Note: the PDK is modified. The flow below ran on IHP SG13G2 with a modified .lib file, in which the cells' delays, pin capacitances and power were randomly rescaled. The results are therefore not those of the original IHP SG13G2. The other PDK files (.lef, .gds, wire RC) are unchanged.

File: src/rtl/memory_arbiter_if.sv
// rtl/memory_arbiter_if.sv - request/RAM bus bundle for memory_arbiter
// Signals:
//   iREN/iaddr -> ihit/iload                         instruction fetch side
//   dREN/dWEN/daddr/dstore -> dhit/dload             data side
//   ramREN/ramWEN/ramaddr/ramstore <- ramload/ram_ready   RAM side
//   mem_err                                          sticky watchdog abort flag
// Modports: slave = arbiter view, master = requester/RAM view.
interface memory_arbiter_if #(
  parameter int ADDR_W = 32,
  parameter int DATA_W = 32
);
  logic              iREN;
  logic [ADDR_W-1:0] iaddr;
  logic              ihit;
  logic [DATA_W-1:0] iload;

  logic              dREN;
  logic              dWEN;
  logic [ADDR_W-1:0] daddr;
  logic [DATA_W-1:0] dstore;
  logic              dhit;
  logic [DATA_W-1:0] dload;

  logic              ramREN;
  logic              ramWEN;
  logic [ADDR_W-1:0] ramaddr;
  logic [DATA_W-1:0] ramstore;
  logic [DATA_W-1:0] ramload;
  logic              ram_ready;

  logic              mem_err;

  modport slave (
    input  iREN, iaddr, dREN, dWEN, daddr, dstore, ramload, ram_ready,
    output ihit, iload, dhit, dload, ramREN, ramWEN, ramaddr, ramstore, mem_err
  );

  modport master (
    output iREN, iaddr, dREN, dWEN, daddr, dstore, ramload, ram_ready,
    input  ihit, iload, dhit, dload, ramREN, ramWEN, ramaddr, ramstore, mem_err
  );
endinterface

File: src/rtl/memory_arbiter.sv
// rtl/memory_arbiter.sv - single-port RAM arbiter for instruction and data streams
// Ports:
//   CLK   in  clock, rising edge
//   nRST  in  asynchronous active-low reset
//   bus   memory_arbiter_if.slave (request inputs, hit/load outputs, RAM strobes, mem_err)
// Data requests win over instruction fetches, except that after MAX_DSTREAK
// consecutive data grants with a fetch waiting, the fetch is granted once.
// A watchdog aborts an access after TIMEOUT cycles without ram_ready.
module memory_arbiter #(
  parameter int MAX_DSTREAK = 4,
  parameter int TIMEOUT     = 64,
  parameter int ADDR_W      = 32,
  parameter int DATA_W      = 32
) (
  input logic            CLK,
  input logic            nRST,
  memory_arbiter_if.slave bus
);

  localparam logic [1:0] IDLE = 2'd0;
  localparam logic [1:0] DACC = 2'd1;
  localparam logic [1:0] IACC = 2'd2;
  localparam logic [1:0] DONE = 2'd3;

  localparam int SW = (MAX_DSTREAK > 0) ? $clog2(MAX_DSTREAK + 1) : 1;
  localparam int WW = (TIMEOUT > 2) ? $clog2(TIMEOUT) : 1;
  localparam logic [SW-1:0] STREAK_MAX = SW'(MAX_DSTREAK);
  localparam logic [WW-1:0] WDOG_LAST  = WW'(TIMEOUT - 1);

  logic [1:0]        state;
  logic [SW-1:0]     streak;
  logic [WW-1:0]     wdog;
  logic              is_wr;
  logic              req_lost;

  logic              ihit_q;
  logic              dhit_q;
  logic [DATA_W-1:0] iload_q;
  logic [DATA_W-1:0] dload_q;
  logic              ramren_q;
  logic              ramwen_q;
  logic [ADDR_W-1:0] ramaddr_q;
  logic [DATA_W-1:0] ramstore_q;
  logic              mem_err_q;

  logic dreq;
  logic serv_req;
  logic data_first;
  logic acc_end;

  assign dreq = bus.dREN | bus.dWEN;

  // A waiting fetch only overrides data once the streak has saturated.
  assign data_first = dreq && !(bus.iREN && (streak == STREAK_MAX));

  // Request level of whichever side owns the current access.
  assign serv_req = (state == DACC) ? dreq : bus.iREN;

  // Access ends on RAM completion or when the watchdog runs out.
  assign acc_end = bus.ram_ready || (wdog == WDOG_LAST);

  always_ff @(posedge CLK or negedge nRST) begin
    if (!nRST) begin
      state      <= IDLE;
      streak     <= '0;
      wdog       <= '0;
      is_wr      <= 1'b0;
      req_lost   <= 1'b0;
      ihit_q     <= 1'b0;
      dhit_q     <= 1'b0;
      iload_q    <= '0;
      dload_q    <= '0;
      ramren_q   <= 1'b0;
      ramwen_q   <= 1'b0;
      ramaddr_q  <= '0;
      ramstore_q <= '0;
      mem_err_q  <= 1'b0;
    end else begin
      case (state)
        IDLE: begin
          wdog     <= '0;
          req_lost <= 1'b0;
          if (data_first) begin
            state      <= DACC;
            is_wr      <= bus.dWEN;
            ramaddr_q  <= bus.daddr;
            ramstore_q <= bus.dWEN ? bus.dstore : '0;
            // Simultaneous dREN/dWEN is a write.
            ramren_q   <= ~bus.dWEN;
            ramwen_q   <= bus.dWEN;
            streak     <= bus.iREN ? (streak + SW'(1)) : '0;
          end else if (bus.iREN) begin
            state      <= IACC;
            is_wr      <= 1'b0;
            ramaddr_q  <= bus.iaddr;
            ramstore_q <= '0;
            ramren_q   <= 1'b1;
            ramwen_q   <= 1'b0;
            streak     <= '0;
          end
        end

        DACC, IACC: begin
          if (acc_end) begin
            state    <= DONE;
            ramren_q <= 1'b0;
            ramwen_q <= 1'b0;
            if (!bus.ram_ready) begin
              mem_err_q <= 1'b1;
            end
            // The hit is suppressed if the owner let go at any point in the access.
            if (state == DACC) begin
              if (!bus.ram_ready) begin
                dload_q <= '0;
              end else if (!is_wr) begin
                dload_q <= bus.ramload;
              end
              dhit_q <= dreq && !req_lost;
            end else begin
              iload_q <= bus.ram_ready ? bus.ramload : '0;
              ihit_q  <= bus.iREN && !req_lost;
            end
          end else begin
            wdog <= wdog + WW'(1);
            if (!serv_req) begin
              req_lost <= 1'b1;
            end
          end
        end

        DONE: begin
          ihit_q <= 1'b0;
          dhit_q <= 1'b0;
          state  <= IDLE;
        end

        default: begin
          state <= IDLE;
        end
      endcase
    end
  end

  assign bus.ihit     = ihit_q;
  assign bus.dhit     = dhit_q;
  assign bus.iload    = iload_q;
  assign bus.dload    = dload_q;
  assign bus.ramREN   = ramren_q;
  assign bus.ramWEN   = ramwen_q;
  assign bus.ramaddr  = ramaddr_q;
  assign bus.ramstore = ramstore_q;
  assign bus.mem_err  = mem_err_q;

endmodule

File: src/flat_wrapper.sv
// flat-port wrapper written by rule: the top's interface ports become plain ports
module memory_arbiter_flat 
#(
  parameter int MAX_DSTREAK = 4,
  parameter int TIMEOUT     = 64,
  parameter int ADDR_W      = 32,
  parameter int DATA_W      = 32
)
  (CLK, nRST, bus_iREN, bus_iaddr, bus_dREN, bus_dWEN, bus_daddr, bus_dstore, bus_ramload, bus_ram_ready, bus_ihit, bus_iload, bus_dhit, bus_dload, bus_ramREN, bus_ramWEN, bus_ramaddr, bus_ramstore, bus_mem_err);
  memory_arbiter_if #(.ADDR_W(ADDR_W), .DATA_W(DATA_W)) bus_i ();
  input logic CLK;
  input logic nRST;
  input wire logic [$bits(bus_i.iREN)-1:0] bus_iREN;
  input wire logic [$bits(bus_i.iaddr)-1:0] bus_iaddr;
  input wire logic [$bits(bus_i.dREN)-1:0] bus_dREN;
  input wire logic [$bits(bus_i.dWEN)-1:0] bus_dWEN;
  input wire logic [$bits(bus_i.daddr)-1:0] bus_daddr;
  input wire logic [$bits(bus_i.dstore)-1:0] bus_dstore;
  input wire logic [$bits(bus_i.ramload)-1:0] bus_ramload;
  input wire logic [$bits(bus_i.ram_ready)-1:0] bus_ram_ready;
  output wire logic [$bits(bus_i.ihit)-1:0] bus_ihit;
  output wire logic [$bits(bus_i.iload)-1:0] bus_iload;
  output wire logic [$bits(bus_i.dhit)-1:0] bus_dhit;
  output wire logic [$bits(bus_i.dload)-1:0] bus_dload;
  output wire logic [$bits(bus_i.ramREN)-1:0] bus_ramREN;
  output wire logic [$bits(bus_i.ramWEN)-1:0] bus_ramWEN;
  output wire logic [$bits(bus_i.ramaddr)-1:0] bus_ramaddr;
  output wire logic [$bits(bus_i.ramstore)-1:0] bus_ramstore;
  output wire logic [$bits(bus_i.mem_err)-1:0] bus_mem_err;
  assign bus_i.iREN = bus_iREN;
  assign bus_i.iaddr = bus_iaddr;
  assign bus_i.dREN = bus_dREN;
  assign bus_i.dWEN = bus_dWEN;
  assign bus_i.daddr = bus_daddr;
  assign bus_i.dstore = bus_dstore;
  assign bus_i.ramload = bus_ramload;
  assign bus_i.ram_ready = bus_ram_ready;
  assign bus_ihit = bus_i.ihit;
  assign bus_iload = bus_i.iload;
  assign bus_dhit = bus_i.dhit;
  assign bus_dload = bus_i.dload;
  assign bus_ramREN = bus_i.ramREN;
  assign bus_ramWEN = bus_i.ramWEN;
  assign bus_ramaddr = bus_i.ramaddr;
  assign bus_ramstore = bus_i.ramstore;
  assign bus_mem_err = bus_i.mem_err;
  memory_arbiter #(.MAX_DSTREAK(MAX_DSTREAK), .TIMEOUT(TIMEOUT), .ADDR_W(ADDR_W), .DATA_W(DATA_W)) u_core (.CLK(CLK), .nRST(nRST), .bus(bus_i));
endmodule
File: config.mk
export PLATFORM = ihp-sg13g2
export DESIGN_NAME = memory_arbiter_flat
export DESIGN_NICKNAME = d
export VERILOG_FILES = /design/src/rtl/memory_arbiter_if.sv /design/src/rtl/memory_arbiter.sv /design/src/flat_wrapper.sv
export SDC_FILE = /design/constraint.sdc
export NUM_CORES = 1
export LEC_CHECK = 0
export BUFFER_PORTS_ARGS = -buffer_cell sg13g2_buf_2
export CORE_ASPECT_RATIO = 1.4
export CORE_MARGIN = 35
export CORE_UTILIZATION = 40
export DETAILED_ROUTE_END_ITERATION = 16
export LIB_FILES = /design/modified/sg13g2_stdcell_typ_1p20V_25C.lib
export PLACE_DENSITY = 0.76
export SLEW_MARGIN = 10
export SYNTH_ARGS = -nofsm -noshare
export SYNTH_HDL_FRONTEND = slang
export SYNTH_SLANG_ARGS = --single-unit
export TNS_END_PERCENT = 30
File: constraint.sdc
create_clock -name CLK -period 1.5 [get_ports CLK]
set_clock_uncertainty 0.1 [all_clocks]
set_input_delay 0.15 -clock CLK [delete_from_list [all_inputs] [get_ports CLK]]
set_output_delay 0.15 -clock CLK [all_outputs]
set_load 0.005 [all_outputs]
File: ihp-sg13g2_excerpts/config.mk
# Excerpt of ihp-sg13g2/config.mk
# The design's config.mk overrides what is set with ?=.
export DONT_USE_CELLS += \
sg13g2_lgcp_1 \
sg13g2_sighold \
sg13g2_slgcp_1 \
sg13g2_dfrbp_2
export MIN_ROUTING_LAYER    ?= Metal2
export MAX_ROUTING_LAYER    ?= Metal5
File: ihp-sg13g2_excerpts/tech.lef
# Excerpt of ihp-sg13g2/lef/sg13g2_tech.lef
LAYER Metal2
  TYPE ROUTING ;
  DIRECTION VERTICAL ;
  PITCH 0.48 ;
  WIDTH 0.20 ;
END Metal2
LAYER Metal3
  TYPE ROUTING ;
  DIRECTION HORIZONTAL ;
  PITCH 0.42 ;
  WIDTH 0.20 ;
END Metal3
LAYER Metal4
  TYPE ROUTING ;
  DIRECTION VERTICAL ;
  PITCH 0.48 ;
  WIDTH 0.20 ;
END Metal4
LAYER Metal5
  TYPE ROUTING ;
  DIRECTION HORIZONTAL ;
  PITCH 0.42 ;
  WIDTH 0.20 ;
END Metal5
# Excerpt of ihp-sg13g2/lef/sg13g2_stdcell.lef
SITE CoreSite
  CLASS CORE ;
  SIZE 0.48 BY 3.78 ;
END CoreSite
File: ihp-sg13g2_excerpts/setRC.tcl
# Excerpt of ihp-sg13g2/setRC.tcl
# Resistance in kohm and capacitance in pF, per um of wire. Final timing uses extracted values instead.
set_layer_rc -layer Metal2 -resistance 2.53519E-03 -capacitance 1.69121E-04
set_layer_rc -layer Metal3 -resistance 1.54329E-03 -capacitance 1.82832E-04
set_layer_rc -layer Metal4 -resistance 6.31424E-04 -capacitance 1.66454E-04
set_layer_rc -layer Metal5 -resistance 6.84051E-04 -capacitance 8.57431E-05
set_wire_rc -signal -resistance 2.07259E-03 -capacitance 1.73072E-04
set_wire_rc -clock -resistance 2.48603E-03 -capacitance 1.44812E-04
File: ihp-sg13g2_excerpts/modified/cells.lib
/* Modified .lib (not the original IHP SG13G2 values) */
/* Excerpt of the modified library that the flow read. It holds, for a selection of cell families,
   the type with the most total area after synthesis of run 1. Some cells of the worst setup path
   after synthesis of run 1 are included. Some of that path's arcs have their delay table, with only
   the index points near the path's slews and loads. Where several tables fit an arc's edges, the
   slowest sets its delay; tables that set no delay on this path are left out. The other tables are
   samples, cut to their first index points. Everything else is left out. */
/* /design/modified/sg13g2_stdcell_typ_1p20V_25C.lib (modified) */
library (sg13g2_stdcell_typ_1p20V_25C) {
  delay_model : table_lookup;
  capacitive_load_unit (1,pf);
  leakage_power_unit : "1pW";
  time_unit : "1ns";
  voltage_unit : "1V";
  nom_voltage : 1.2;
  power_lut_template (POWER_7x7ds1) {
    variable_1 : input_transition_time;
    variable_2 : total_output_net_capacitance;
  }
  lu_table_template (TIMING_DELAY_7x7ds1) {
    variable_1 : input_net_transition;
    variable_2 : total_output_net_capacitance;
  }
  power_lut_template (passive_POWER_7x1ds1) {
    variable_1 : input_transition_time;
  }
  cell (sg13g2_a21o_1) {
    area : 12.7008;
    cell_leakage_power : 186.789;
    pin (X) {
      direction : "output";
      function : "((A1*A2)+B1)";
      timing () {
        related_pin : "A2";
        timing_sense : positive_unate;
        timing_type : combinational;
        when : "!B1";
        cell_fall (TIMING_DELAY_7x7ds1) {
          index_1 ("0.0186, 0.0966");
          index_2 ("0.001, 0.0234, 0.039");
          values ( \
            "0.109603, 0.179886, 0.219322", \
            "0.143666, 0.214667, 0.254035" \
          );
        }
      }
    }
    pin (A1) {
      direction : "input";
      capacitance : 0.00307087;
    }
    pin (A2) {
      direction : "input";
      capacitance : 0.00317229;
    }
    pin (B1) {
      direction : "input";
      capacitance : 0.00297374;
    }
  }
  cell (sg13g2_and2_1) {
    area : 9.072;
    cell_leakage_power : 100.455;
    pin (X) {
      direction : "output";
      function : "(A*B)";
      timing () {
        related_pin : "A";
        timing_sense : positive_unate;
        timing_type : combinational;
        cell_rise (TIMING_DELAY_7x7ds1) {
          index_1 ("0.0186, 0.0966");
          index_2 ("0.001, 0.0234, 0.039");
          values ( \
            "0.0629826, 0.128328, 0.169846", \
            "0.0935628, 0.159833, 0.201278" \
          );
        }
      }
    }
    pin (A) {
      direction : "input";
      capacitance : 0.00274596;
    }
    pin (B) {
      direction : "input";
      capacitance : 0.00273901;
    }
  }
  cell (sg13g2_buf_2) {
    area : 9.072;
    cell_leakage_power : 156.129;
    pin (X) {
      direction : "output";
      function : "A";
    }
    pin (A) {
      direction : "input";
      capacitance : 0.00350981;
    }
  }
  cell (sg13g2_buf_4) {
    area : 14.5152;
    pin (X) {
      direction : "output";
      function : "A";
      timing () {
        related_pin : "A";
        timing_sense : positive_unate;
        timing_type : combinational;
        cell_fall (TIMING_DELAY_7x7ds1) {
          index_1 ("0.0186, 0.0966, 0.174");
          index_2 ("0.001, 0.0936");
          values ( \
            "0.100536, 0.2039", \
            "0.160751, 0.265739", \
            "0.200485, 0.308832" \
          );
        }
      }
    }
    pin (A) {
      direction : "input";
      capacitance : 0.00496088;
    }
  }
  cell (sg13g2_buf_8) {
    area : 23.5872;
    pin (X) {
      direction : "output";
      function : "A";
      timing () {
        related_pin : "A";
        timing_sense : positive_unate;
        timing_type : combinational;
        cell_rise (TIMING_DELAY_7x7ds1) {
          index_1 ("0.0186, 0.0966");
          index_2 ("0.001, 0.1872");
          values ( \
            "0.0899513, 0.207225", \
            "0.150822, 0.269989" \
          );
        }
        cell_fall (TIMING_DELAY_7x7ds1) {
          index_1 ("0.0186, 0.0966, 0.174");
          index_2 ("0.001, 0.1872");
          values ( \
            "0.101496, 0.20702", \
            "0.161319, 0.268791", \
            "0.201149, 0.312105" \
          );
        }
      }
    }
    pin (A) {
      direction : "input";
      capacitance : 0.0114781;
    }
  }
  cell (sg13g2_dfrbpq_1) {
    area : 48.9888;
    cell_leakage_power : 449.254;
    pin (Q) {
      direction : "output";
      function : "IQ";
      timing () {
        related_pin : "CLK";
        timing_sense : non_unate;
        timing_type : rising_edge;
        cell_rise (TIMING_DELAY_7x7ds1) {
          index_1 ("0.0186, 0.0966");
          index_2 ("0.001, 0.0234, 0.039");
          values ( \
            "0.146933, 0.208263, 0.24898", \
            "0.18225, 0.24412, 0.284946" \
          );
        }
      }
    }
    pin (CLK) {
      direction : "input";
      capacitance : 0.00379446;
      internal_power () {
        rise_power (passive_POWER_7x1ds1) {
          index_1 ("0.0186, 0.0966");
          values ( \
            "0.00806416, 0.00778216" \
          );
        }
      }
    }
    pin (D) {
      direction : "input";
      capacitance : 0.00194488;
    }
    pin (RESET_B) {
      direction : "input";
      capacitance : 0.00696872;
    }
    ff (IQ,IQN) {
      clear : "RESET_B'";
      clocked_on : "CLK";
      next_state : "D";
    }
  }
  cell (sg13g2_inv_1) {
    area : 5.4432;
    cell_leakage_power : 73.7137;
    pin (Y) {
      direction : "output";
      function : "!(A)";
      timing () {
        related_pin : "A";
        timing_sense : negative_unate;
        timing_type : combinational;
        cell_rise (TIMING_DELAY_7x7ds1) {
          index_1 ("0.0186, 0.0966, 0.174");
          index_2 ("0.001, 0.0234, 0.039");
          values ( \
            "0.0185082, 0.0764072, 0.115323", \
            "0.0358501, 0.114641, 0.155108", \
            "0.0445134, 0.144927, 0.190113" \
          );
        }
      }
    }
    pin (A) {
      direction : "input";
      capacitance : 0.00392841;
    }
  }
  cell (sg13g2_mux2_1) {
    area : 18.144;
    cell_leakage_power : 261.119;
    pin (X) {
      direction : "output";
      function : "(!S*A0)+(S*A1)";
      timing () {
        related_pin : "A0";
        timing_sense : positive_unate;
        timing_type : combinational;
        cell_rise (TIMING_DELAY_7x7ds1) {
          index_1 ("0.0186, 0.0966");
          index_2 ("0.001, 0.0234, 0.039");
          values ( \
            "0.0762072, 0.144328, 0.187146", \
            "0.110464, 0.178905, 0.221816" \
          );
        }
      }
      internal_power () {
        related_pin : "S";
        rise_power (POWER_7x7ds1) {
          index_1 ("0.0186, 0.0966");
          index_2 ("0.001, 0.0234");
          values ( \
            "0.00753372, 0.00784962", \
            "0.00745791, 0.00775779" \
          );
        }
      }
    }
    pin (A0) {
      direction : "input";
      capacitance : 0.00305861;
    }
    pin (A1) {
      direction : "input";
      capacitance : 0.00317307;
    }
    pin (S) {
      direction : "input";
      capacitance : 0.00555534;
    }
  }
  cell (sg13g2_nand2_1) {
    area : 7.2576;
    cell_leakage_power : 95.8698;
    pin (Y) {
      direction : "output";
      function : "!(A*B)";
    }
    pin (A) {
      direction : "input";
      capacitance : 0.00343426;
    }
    pin (B) {
      direction : "input";
      capacitance : 0.00354396;
    }
  }
  cell (sg13g2_nand2_2) {
    area : 10.8864;
    pin (Y) {
      direction : "output";
      function : "!(A*B)";
      timing () {
        related_pin : "B";
        timing_sense : negative_unate;
        timing_type : combinational;
        cell_rise (TIMING_DELAY_7x7ds1) {
          index_1 ("0.0186, 0.0966");
          index_2 ("0.001, 0.0468");
          values ( \
            "0.0369191, 0.135487", \
            "0.0731591, 0.200256" \
          );
        }
      }
    }
    pin (A) {
      direction : "input";
      capacitance : 0.00665403;
    }
    pin (B) {
      direction : "input";
      capacitance : 0.00679862;
    }
  }
  cell (sg13g2_nor2_1) {
    area : 7.2576;
    cell_leakage_power : 80.4358;
    pin (Y) {
      direction : "output";
      function : "!(A+B)";
    }
    pin (A) {
      direction : "input";
      capacitance : 0.00334475;
    }
    pin (B) {
      direction : "input";
      capacitance : 0.00321097;
    }
  }
  cell (sg13g2_nor2_2) {
    area : 10.8864;
    pin (Y) {
      direction : "output";
      function : "!(A+B)";
      timing () {
        related_pin : "A";
        timing_sense : negative_unate;
        timing_type : combinational;
        cell_fall (TIMING_DELAY_7x7ds1) {
          index_1 ("0.0186, 0.0966");
          index_2 ("0.001, 0.0234");
          values ( \
            "0.0245906, 0.0528496", \
            "0.0508455, 0.0956446" \
          );
        }
      }
    }
    pin (A) {
      direction : "input";
      capacitance : 0.00638365;
    }
    pin (B) {
      direction : "input";
      capacitance : 0.00616475;
    }
  }
  cell (sg13g2_o21ai_1) {
    area : 9.072;
    cell_leakage_power : 135.505;
    pin (Y) {
      direction : "output";
      function : "!((A1+A2)*B1)";
      timing () {
        related_pin : "A1";
        timing_sense : negative_unate;
        timing_type : combinational;
        cell_rise (TIMING_DELAY_7x7ds1) {
          index_1 ("0.0186, 0.0966");
          index_2 ("0.001, 0.0234");
          values ( \
            "0.0761993, 0.254935", \
            "0.108697, 0.291876" \
          );
        }
      }
      internal_power () {
        related_pin : "B1";
        rise_power (POWER_7x7ds1) {
          index_1 ("0.0186, 0.0966");
          index_2 ("0.001, 0.0234, 0.039");
          values ( \
            "0.00139817, 0.00182217, 0.00181587", \
            "0.00127155, 0.00162731, 0.00165948" \
          );
        }
      }
    }
    pin (A1) {
      direction : "input";
      capacitance : 0.00414701;
    }
    pin (A2) {
      direction : "input";
      capacitance : 0.00410894;
    }
    pin (B1) {
      direction : "input";
      capacitance : 0.00394784;
    }
  }
  cell (sg13g2_or3_1) {
    area : 12.7008;
    cell_leakage_power : 112.169;
    pin (X) {
      direction : "output";
      function : "(A+B+C)";
      timing () {
        related_pin : "A";
        timing_sense : positive_unate;
        timing_type : combinational;
        cell_fall (TIMING_DELAY_7x7ds1) {
          index_1 ("0.0186, 0.0966");
          index_2 ("0.001, 0.0234");
          values ( \
            "0.220722, 0.345129", \
            "0.265555, 0.39022" \
          );
        }
      }
    }
    pin (A) {
      direction : "input";
      capacitance : 0.00326873;
    }
    pin (B) {
      direction : "input";
      capacitance : 0.00318481;
    }
    pin (C) {
      direction : "input";
      capacitance : 0.00302788;
    }
  }
}
Results with the modified .lib:
## Word-level counts from Yosys, hierarchy flattened

Cells that the tools add are included.
W data, S select, Z words.

| cells by class | value |
|---|---|
| muxes and demuxes | 34 |
| equal/unequal tests | 12 |
| bitwise logic cells | 4 |
| add/subtract/negate cells | 2 |
| reductions and logical operators | 22 |

Operator list:

| kind | number |
|---|---|
| $mux W32 | 8 |
| $reduce_and A3 Y1 | 6 |
| $mux W1 | 12 |
| $pmux W6 S2 | 1 |
| $pmux W1 S2 | 5 |
| $mux W3 | 3 |
| $ne A2 B2 Y1 const B | 4 |
| $add A6 B1 Y6 const B | 1 |
| $eq A6 B6 Y1 const B | 1 |
| $mux W2 | 3 |
| $mux W6 | 1 |
| $pmux W2 S3 | 1 |
| $reduce_and A2 Y1 | 3 |
| $reduce_bool A2 Y1 | 3 |
| $eq A2 B2 Y1 const B | 2 |
| $logic_and A1 B1 Y1 | 4 |
| $ne A2 B1 Y1 const B | 2 |
| $reduce_and A4 Y1 | 1 |
| $add A3 B1 Y3 const B | 1 |
| $eq A3 B3 Y1 const B | 1 |
| $ne A3 B2 Y1 const B | 1 |
| $not A1 Y1 | 3 |
| $eq A2 B1 Y1 const B | 1 |
| $logic_not A1 Y1 | 2 |
| 4 further kinds | 4 |

| word-level totals | value |
|---|---|
| output and inout port bits | 133 |
| input port bits | 134 |
| bits in registers | 146 |
| logic and storage cells | 88 |

## Longest topological paths before layout

Gate-level depths: netlist of run 1.

| depth | value |
|---|---|
| depth in word-level cells | 6 |
| depth in mapped cells | 8 |
| gate-level depth less buffers | 4 |

## Worst setup path before layout of run 1

OpenSTA, ideal clock, no wires.

| timing path | value |
|---|---|
| path kind | input to register |
| start | input bus_dWEN |
| end | register u_core.ramstore_q[10], in the netlist u_core.bus.ramstore[10] |
| path buffers | 4 |
| required time | 1.287 ns |
| stages | 8 |
| path slack | 0.043 ns |
| library setup time | 0.113 ns |
| arrival | 1.244 ns |
| cells stage by stage | or3_1 > buf_4 > nand2_2 > buf_8 > nor2_2 > buf_8 > buf_16 > a21o_1 |

| between the ends | value |
|---|---|
| word-level cells in the longest chain between the ends | 4 |
| elaborated cells between the ends (all ways) | 6 |
| those cells by class | mux: 2; bitwise: 1; reduce/logical: 3 |

RTL lines:

| what | line | RTL |
|---|---|---|
| start, declared | flat_wrapper.sv:16 | `input wire logic [$bits(bus_i.dWEN)-1:0] bus_dWEN;` |
| $or A1 B1 Y1 | memory_arbiter.sv:51 | `assign dreq = bus.dREN \| bus.dWEN;` |
| $logic_and A1 B1 Y1 | memory_arbiter.sv:54 | `assign data_first = dreq && !(bus.iREN && (streak == STREAK_MAX));` |
| $reduce_bool A2 Y1 (no source line) | - |  |
| $reduce_and A2 Y1 (no source line) | - |  |
| end signal, assigned | memory_arbiter.sv:87 | `ramstore_q <= bus.dWEN ? bus.dstore : '0;` |
| end, declared | memory_arbiter.sv:43 | `logic [DATA_W-1:0] ramstore_q;` |

Several ways; a longest one is shown, not always the timed one.
A chain may end at the register's enable or synchronous reset.

## Worst setup path after layout of run 1

| timing path | value |
|---|---|
| start | register u_core.wdog[2] |
| end | register u_core.iload_q[1], in the netlist u_core.bus.iload[1] |

| between the ends | value |
|---|---|
| word-level cells in the longest chain between the ends | 3 |

RTL lines:

| what | line | RTL |
|---|---|---|
| start, declared | memory_arbiter.sv:32 | `logic [WW-1:0] wdog;` |
| start signal, assigned | memory_arbiter.sv:124 | `wdog <= wdog + WW'(1);` |
| $eq A6 B6 Y1 | memory_arbiter.sv:60 | `assign acc_end = bus.ram_ready \|\| (wdog == WDOG_LAST);` |
| $logic_or A1 B1 Y1 | memory_arbiter.sv:60 |  |
| $reduce_and A3 Y1 (no source line) | - |  |
| end signal, assigned | memory_arbiter.sv:120 | `iload_q <= bus.ram_ready ? bus.ramload : '0;` |
| end, declared | memory_arbiter.sv:38 | `logic [DATA_W-1:0] iload_q;` |

No other way between the ends.

## Cells and area after synthesis of run 1, for the excerpt's cell types

Instances and area:

| library cell | number | area of all instances (um^2) |
|---|---|---|
| dfrbpq_1 | 146 | 7152.4 |
| mux2_1 | 66 | 1197.5 |
| o21ai_1 | 74 | 671.3 |
| nand2_1 | 69 | 500.8 |
| a21o_1 | 38 | 482.6 |
| inv_1 | 72 | 391.9 |
| and2_1 | 34 | 308.4 |
| buf_2 | 19 | 172.4 |
| nor2_1 | 11 | 79.8 |
| buf_4 | 5 | 72.6 |
| buf_8 | 3 | 70.8 |
| nor2_2 | 4 | 43.5 |
| or3_1 | 3 | 38.1 |
| nand2_2 | 1 | 10.9 |
| types not in the excerpt (17) | 56 | 680.4 |
| total | 601 | 11873.4 |

## Worst setup path after synthesis of run 1, arc by arc

OpenSTA, ideal clock, no wires.

| launch | value |
|---|---|
| path kind | input to register |
| arrival at the input port | 0.1500 ns |

Arcs:

| library cell | timing arc | edge in and out | slew at the input (ns) | output load (pF) | arc delay (ns) | output arrival (ns) |
|---|---|---|---|---|---|---|
| or3_1 | A -> X | fall -> fall | 0.0000 | 0.0048 | 0.2308 | 0.3808 |
| buf_4 | A -> X | fall -> fall | 0.0653 | 0.0204 | 0.1584 | 0.5393 |
| nand2_2 | B -> Y | fall -> rise | 0.0514 | 0.0117 | 0.0779 | 0.6172 |
| buf_8 | A -> X | rise -> rise | 0.0642 | 0.0328 | 0.1457 | 0.7629 |
| nor2_2 | A -> Y | rise -> fall | 0.0510 | 0.0113 | 0.0516 | 0.8146 |
| buf_8 | A -> X | fall -> fall | 0.0360 | 0.0768 | 0.1579 | 0.9725 |
| buf_16 | A -> X | fall -> fall | 0.0713 | 0.0312 | 0.1507 | 1.1232 |
| a21o_1 | A2 -> X | fall -> fall | 0.0380 | 0.0020 | 0.1211 | 1.2442 |

| at the end point | value |
|---|---|
| arrival | 1.2442 ns |
| required time | 1.2870 ns |
| path slack | 0.0427 ns |

Results with the modified .lib:
==> results of run 1 <==
-- worst max-delay path, cell delays in order, from the launching register on --
cell and delay (ps):
dfrbpq_1 190, and3_1 130, buf_1 170, a21oi_2 120, nor2_1 130, buf_8 220, buf_8 190, o21ai_1 120
-- routing by layer --
metal | routed length [um] | global-route usage, % | share of wire, % | vias to the layer above
Metal4 | 1620 | 0.491 | 4.2 | 0
Metal3 | 16900 | 13.3 | 44 | 205
Metal1 | - | - | - | 3202
Metal2 | 20200 | 20.9 | 52 | 3060
Metal5 | 0 | 0 | 0 | -
-- cell families (layout without fill, tap and decap cells) --
family                 after synthesis  after routing  synth area share, %
flip-flops                         146            146                 60.2
AND/OR/NAND/NOR                    153            153                 11.0
buffers and inverters              104            651                 7.23
AO/OA/AOI/OAI                      132            132                 11.5
multiplexers                        66             66                 10.1
-- what timing repair did --
item	4_1_cts	5_1_grt
hold endpoints to repair	143	0
pin swaps	3	5
hold buffers	132	0
setup endpoints to repair	57	93
resized for setup	18	15
setup buffers	6	5
-- report_power, final --
part | switching [mW] | internal, mW
logic | 2.47 | 2.57
clock network | 1.78 | 3.28
registers | 0.728 | 5.67
total | 4.98 | 11.5
-- metrics by stage --
stage | instance area (um2) | hold WS (ps) | instances | utilization [%] | worst slack [ps]
2_1_floorplan | 11900 | 141 | 601 | - | 42.7
3_3_place_gp | 15100 | 176 | 941 | 51.8 | -220
3_5_place_dp | 15100 | 181 | 942 | 51.8 | -487
4_1_cts | 19000 | 35.6 | 1143 | 65.4 | -4.13
5_1_grt | 19200 | 118 | 1148 | 65.8 | -75.0
6_report | 19200 | 125 | 1148 | 65.8 | -3.91
-- area by class of cell --
cell class | count | area, um2 | area share, %
clock inverters | 14 | 76.2 | 0.397
repair buffers | 516 | 6150 | 32.1
multi-input cells | 351 | 3900 | 20.3
inverters | 72 | 392 | 2.04
clock buffers | 49 | 1500 | 7.84
flip-flops and latches | 146 | 7160 | 37.3
-- registers in the layout (all words and copies together) (netlist names), 2 cells and up --
signal               flops
u_core.bus.iload        32
u_core.bus.dload        32
u_core.wdog              6
u_core.bus.ramstore     32
u_core.bus.ramaddr      32
u_core.state             2
u_core.streak            3
-- Yosys cell counts, drive strengths merged --
cell	instances	area share, %
nand2	70	4.3
nor3	8	0.61
dfrbpq	146	60
nand4	2	0.18
and3	2	0.21
nand2b	3	0.28
mux2	66	10
nor4	4	0.37
nand3b	2	0.21
nor2b	3	0.26
or3	3	0.32
or2	2	0.15
a21oi	17	1.4
buf	32	3.9
o21ai	74	5.7
inv	72	3.3
nor2	15	1.0
and2	34	2.6
nand3	4	0.31
and4	1	0.12
a21o	38	4.1
a221oi	3	0.37
-- worst max path at each step --
stage | endpoint | slack, ps | depth (start not counted)
after floorplan | u_core.bus.ramstore[10] | 40 | 8
after global placement | u_core.bus.ramaddr[29] | -220 | 6
after detailed placement | u_core.bus.ramstore[23] | -490 | 7
after CTS | u_core.bus.ramstore[10] | -4 | 8
after global routing | u_core.wdog[4] | -80 | 6
final | u_core.bus.iload[1] | -4 | 7
-- placed cells by master (no fill, tap or decap), drive strengths merged --
cell / count
a21o: 38
a21oi: 17
a221oi: 3
and2: 34
and3: 2
and4: 1
buf: 433
dfrbpq: 146
dlygate4sd3: 132
inv: 86
mux2: 66
nand2: 70
nand2b: 3
nand3: 4
nand3b: 2
nand4: 2
nor2: 15
nor2b: 3
nor3: 8
nor4: 4
o21ai: 74
or2: 2
or3: 3
==> flow_metrics.tcl, run 1 <==
set metrics [dict create \
    status "complete, but fails checks" \
    violations "max-fanout violations, negative setup slack" \
    post_synth_num_cell_types 31 \
    cp.arrival_ps 2010 \
    vias 6467 \
    cts_inserted_buffers 49 \
    grt_max_degree 17 \
    nWellTaps 0 \
    core_um2 29100 \
    grtUsageTotal_pct 8.49 \
    rr_endpoint "u_core.bus.iload[1]" \
    drtIter0Drc 394 \
    max_freq_mhz 665 \
    die_h_um 274 \
    avgSynthCellArea_um2 19.8 \
    fillers 1239 \
    cts-root-buf "buf_8" \
    gp_congestion 0.587 \
    avgRoutedWirePerCell_um 33.7 \
    dpl.hpwl_um 26400 \
    ys_ff_latch 146 \
    powerDensity_nw_per_um2 860 \
    avgViaCountPerCell 5.63 \
    end_kind "register" \
    leakage_nw 827 \
    setup-violations-final 1 \
    rsz0062_at_grt "true" \
    die_w_um 216 \
    tritoncts "built" \
    ys_seq_area_share_pct 60.2 \
    cp-startpoint "u_core.wdog[2]" \
    r2r.worst_path.cells 7 \
    syn_area_um2 11900 \
    drc 0 \
    diodes 0 \
    yosys_warnings 1 \
    die-area_um2 59000 \
    regToRegSetupSlack_ps -4 \
    clock-sinks 146 \
    hp-class "in -> reg" \
    fp-row-count 53 \
    maxSlewViolCount 0 \
    postRouteAntennaNets 0 \
    hold_path_end "u_core.bus.ramREN" \
    layout.nets 1270 \
    worst_slew_pin_slew_ps 407 \
    path_max_fanout 8 \
    r2r_start "u_core.wdog[2]" \
    pin_count 267 \
    portBuffers 266 \
    tns_ps -3.91 \
    area_growth_pct 61.5 \
    antenna_found_initial 0 \
    h-tree-depth 5 \
    hold_depth 5 \
    drv_fanout 1 \
    relSlewSlack_pct 83.8 \
    drive_above_1_share_pct 34.9 \
    clockBufferDepth 3 \
    firstDrtPassIters 5 \
    start_util_pct 40.7 \
    path_clk_slew_ps 50 \
    synth_cells 601 \
    required_ps 2010 \
    hold_viol_final 0 \
    grt-ovfl-total 0 \
    power_mw 16.5 \
    fin_ws_ps -3.91 \
    insertion_delay_ps 730 \
    synth_nets 735 \
    vdd_drop_max_v 0.0113 \
    grt_pass1_vias 6730 \
    period_share_pct 100 \
    worst-setup-path-type "reg -> reg" \
    drt_wl_total_um 38700 \
    start_kind "register" \
    period_minus_slack_ps 1500 \
    drv_cap 0 \
    min_from "bus_dWEN" \
    grt_pass1_wl_um 54800 \
]
Power figures use the tool's default switching activity.
==> inputs of run 2 (changes only) <==
CORE_MARGIN = unset   (was 35)
CORE_UTILIZATION = 45   (was 40)
PLACE_DENSITY = 0.83   (was 0.76)
Results with the modified .lib:
==> flow_metrics.tcl, run 2 (synthesis gave the netlist of run 1 again) <==
set metrics [dict create \
    area_growth_pct 62.1 \
    vdd_drop_max_v 0.0177 \
    slowest_delay_ps 330 \
    r2r_start "u_core.wdog[0]" \
    final_common_cell "buf_2" \
    mostFrequentLayoutCells "buf_2, dfrbpq_1, dlygate4sd3_1" \
    nWellTaps 0 \
    layout.nets 1277 \
    clockBufferDepth 3 \
    relSlewSlack_pct 81.3 \
    drv_fanout 1 \
    fp-row-count 50 \
    cp_cell_sequence "and3_2, nand3_1, a21oi_2, buf_8, o21ai_1" \
    violations "negative hold slack, max-fanout violations, negative setup slack" \
    grt_pass1_vias 6985 \
    maxSlewViolCount 0 \
    regToRegSetupSlack_ps -20 \
    drive_above_1_share_pct 34.2 \
    cts_inserted_buffers 49 \
    die-area_um2 39100 \
    hold_viol_final 1 \
    endpoint "u_core.bus.dload[0]" \
    h-tree-depth 5 \
    antenna_found_initial 0 \
    drtIter0Drc 582 \
    grt-ovfl-total 0 \
    status "complete, but fails checks" \
    start_kind "register" \
    cp-startpoint "u_core.wdog[0]" \
    grt_max_degree 17 \
    clock-sinks 146 \
    avgRoutedWirePerCell_um 33.6 \
    power_mw 16.7 \
    drt_wl_total_um 38800 \
    path_max_fanout 8 \
    die_h_um 227 \
    hp-class "in -> reg" \
    cts-root-buf "buf_8" \
    powerDensity_nw_per_um2 870 \
    tritoncts "built" \
    fillers 913 \
    period_share_pct 101 \
    end_kind "register" \
    rsz0062_at_grt "true" \
    leakage_nw 631 \
    timing.hold.ws_ps -9.99 \
    vias 6965 \
    portBuffers 266 \
    drv_cap 0 \
    core_um2 25900 \
    place_area_um2 15100 \
    max_freq_mhz 659 \
    dpl.hpwl_um 21600 \
    period_minus_slack_ps 1520 \
    design_area_um2 19200 \
    fin_ws_ps -18.6 \
    start_util_pct 45.9 \
    worst_slew_pin_slew_ps 468 \
    diodes 0 \
    r2r.worst_path.cells 5 \
    postRouteAntennaNets 0 \
    grt_pass1_wl_um 55700 \
    pin_count 267 \
    grtUsageTotal_pct 12.9 \
    die_w_um 172 \
    gp_congestion 0.587 \
    fin_util_pct 74.4 \
    drc 0 \
    worst-setup-path-type "reg -> reg" \
    path_clk_slew_ps 50 \
    min_from "bus_ram_ready" \
    firstDrtPassIters 5 \
    insertion_delay_ps 740 \
    setup-violations-final 6 \
    cp.arrival_ps 2020 \
    rr_endpoint "u_core.bus.dload[0]" \
    required_ps 2000 \
    avgViaCountPerCell 6.03 \
    preCtsSetupSlack_ps -270 \
    slowest_stage "a21oi_2" \
]
[run 2: cell types whose count changed in the layout (fill, tap and decap cells not counted), moves of 2 or more]
cell,delta
buf_4,-3
buf_2,-6
buf_16,-2
buf_8,+7
dlygate4sd3_1,+2
buf_1,+8
[run 2: where the power goes]
part | internal (mW) | switching (mW) | total [mW]
Combinational | 2.60 | 2.51 | 5.11
Sequential | 5.67 | 0.830 | 6.50
Clock | 3.28 | 1.84 | 5.13
Total | 11.6 | 5.18 | 16.7
[run 2: worst min path at each step]
stage | end | cells after the start
after detailed placement | u_core.bus.ramWEN | 2
final | u_core.bus.dload[5] | 6
after global placement | u_core.bus.ramWEN | 2
after floorplan | u_core.bus.dhit | 0
after global routing | u_core.bus.iload[3] | 2
after CTS | u_core.bus.mem_err | 3
[run 2: final cells by class]
cell class | count | area [um2] | area share, %
sequential | 146 | 7160 | 37.2
timing repair buffer | 523 | 6240 | 32.4
multi-input combinational | 351 | 3880 | 20.2
clock buffer | 49 | 1500 | 7.82
inverter | 72 | 392 | 2.04
clock inverter | 14 | 76.2 | 0.396
[run 2: layer usage]
metal,track usage (%),vias to the layer above,wire length [um]
Metal5,0,-,19
Metal4,1.75,3,3650
Metal3,17.6,418,15200
Metal2,33.7,3323,19900
Metal1,-,3221,-
[run 2: what timing repair did]
item,4_1_cts,5_1_grt
gates resized for setup,8,28
hold buffers,134,1
setup buffers,7,10
pin swaps,3,11
hold endpoints to repair,142,4
setup endpoints to repair,38,105
[run 2: worst max-delay path, delay by kind of cell, from the launching register on]
kind / cells / cell delay, ps
flip-flops: 1 / 190
buffers and inverters: 1 / 280
AO/OA/AOI/OAI: 2 / 490
AND/OR/NAND/NOR: 2 / 320
[run 2: per-stage QoR]
stage	setup TNS [ps]	cells
after global routing	-2230	1155
final	-42.6	1155
after floorplan	0	601
after CTS	-25.5	1144
after detailed placement	-13180	940
after global placement	-8500	939
==> inputs of run 3 (changes only) <==
CORE_UTILIZATION = 46   (was 45)
PLACE_DENSITY = 0.82   (was 0.83)
clock period = 1.4 ns   (was 1.5 ns; I/O delays follow)
Results with the modified .lib:
==> flow_metrics.tcl, run 3 (synthesis gave the netlist of run 1 again) <==
set metrics [dict create \
    nWellTaps 0 \
    setup-violations-final 91 \
    pin_count 267 \
    r2r_start "u_core.wdog[3]" \
    leakage_nw 559 \
    grtUsageTotal_pct 13.2 \
    r2r.worst_path.cells 5 \
    design_area_um2 19800 \
    drv_cap 0 \
    status "complete, but fails checks" \
    hold_depth 6 \
    slowest_delay_ps 320 \
    drv_fanout 1 \
    switching_share_pct 31.5 \
    gp_congestion 0.572 \
    cts-root-buf "buf_8" \
    rr_endpoint "u_core.bus.dload[12]" \
    clock-sinks 146 \
    grt_util_metal2_pct 34.8 \
    path_clk_slew_ps 50 \
    dpl.hpwl_um 21900 \
    hold_path_end "u_core.bus.dload[13]" \
    start_util_pct 47.4 \
    top_usage_layer "Metal2" \
    vdd_drop_max_v 0.0140 \
    fp-row-count 49 \
    slowest_stage "buf_2" \
    postRouteAntennaNets 0 \
    core_um2 25100 \
    portBuffers 266 \
    drc 0 \
    diodes 0 \
    period_minus_slack_ps 1570 \
    relSlewSlack_pct 79.4 \
    drt_wl_total_um 41400 \
    die-area_um2 38400 \
    avgRoutedWirePerCell_um 35.4 \
    maxSlewViolCount 0 \
    grt_pass1_wl_um 56200 \
    max_freq_mhz 638 \
    firstDrtPassIters 4 \
    worst-setup-path-type "reg -> reg" \
    power_mw 18.4 \
    drtIter0Drc 649 \
    grt_max_degree 17 \
    powerDensity_nw_per_um2 929 \
    use_metal3_pct 17.7 \
    p_seq_share_pct 38.3 \
    hp-class "in -> reg" \
    p_clk_share_pct 29.9 \
    period_share_pct 112 \
    rsz0062_at_grt "true" \
    vias 7282 \
    violations "max-fanout violations, negative setup slack" \
    place_area_um2 15200 \
    insertion_delay_ps 750 \
    clockBufferDepth 3 \
    avgViaCountPerCell 6.24 \
    timing.hold.ws_ps 29.7 \
    die_w_um 171 \
    cp.arrival_ps 2080 \
    path_max_fanout 7 \
    cts_inserted_buffers 49 \
    regToRegSetupSlack_ps -170 \
    fin_ws_ps -168 \
    drive_above_1_share_pct 38.4 \
    h-tree-depth 5 \
    hold_viol_final 0 \
    layout.nets 1289 \
    die_h_um 225 \
    min_from "bus_ram_ready" \
    grt_pass1_vias 7071 \
    worst_slew_pin_slew_ps 517 \
    antenna_found_initial 0 \
    internal_power_mw 12.6 \
    fin_util_pct 79.1 \
    start_kind "register" \
    area_growth_pct 67.0 \
    final_common_cell "buf_2" \
    grt-ovfl-total 0 \
    cp_cell_sequence "and3_1, nand3_1, a21oi_2, buf_2, o21ai_1" \
    mostFrequentLayoutCells "buf_2, dlygate4sd3_1, dfrbpq_1" \
    end_kind "register" \
    tritoncts "built" \
    required_ps 1910 \
    p_comb_share_pct 31.9 \
    p_switching_mw 5.81 \
    metal4_usage_pct 2.14 \
]
==> run 3: cell types whose count changed in the layout (fill, tap and decap cells not counted), moves of 6 or more <==
cell and delta:
dfrbpq_2 +26, buf_16 +6, dlygate4sd3_1 +10, buf_8 +6, buf_1 -9, dfrbpq_1 -26
nand2_2 +9, nand2_1 -9
==> run 3: worst max-delay path: cells and delay by family (launching register included) <==
family	cells	cell delay, ps
buffers and inverters	1	320
and+or+nand+nor	2	350
DFF	1	180
AOI/OAI and AO/OA	2	480
==> run 3: worst max-delay path by stage <==
stage,start,to,depth (start not counted)
floorplan,bus_dWEN,u_core.bus.ramstore[10],8
global placement,bus_dWEN,u_core.bus.ramstore[27],6
detailed placement,bus_dWEN,u_core.bus.ramstore[23],6
CTS,u_core.wdog[1],u_core.bus.dload[4],5
global route,u_core.wdog[3],u_core.bus.dload[12],5
finish,u_core.wdog[3],u_core.bus.dload[12],5
==> run 3: metal layers <==
layer	vias up	wire length, um
Metal1	3239	-
Metal4	6	4530
Metal2	3523	21100
Metal5	-	24
Metal3	514	15700
==> run 3: what timing repair did <==
item	4_1_cts	5_1_grt
setup buffers	8	13
resized for setup	15	79
hold buffers	143	1
pin swaps	8	32
endpoints found under the hold margin	143	4
endpoints found under the setup margin	123	161
==> run 3: power groups by stage <==
| stage | combinational, mW | sequential, mW | clock, mW |
|---|---|---|---|
| global route | 6.23 | 7.16 | 5.71 |
| global placement | 4.58 | 6.82 | 0 |
| detailed placement | 4.73 | 6.85 | 0 |
| CTS | 5.14 | 6.83 | 5.40 |
| floorplan | 2.14 | 6.75 | 0 |
| finish | 5.87 | 7.05 | 5.50 |
==> run 3: per-stage QoR <==
step / worst slack [ps] / std cells / TNS (ps)
after floorplan: -47.3 / 601 / -1410
after global placement: -403 / 940 / -20800
after detailed placement: -426 / 941 / -24270
after CTS: -68.3 / 1155 / -1910
after global routing: -199 / 1167 / -12170
final: -168 / 1167 / -4240
==> run 3: cell type report <==
type                            instances  area, um2
Sequential cell                       146       7200
Multi-Input combinational cell        351       3940
Fill cell                             796       5240
Inverter                               72        392
Timing Repair Buffer                  535       6720
Clock inverter                         14       76.2
Clock buffer                           49       1500
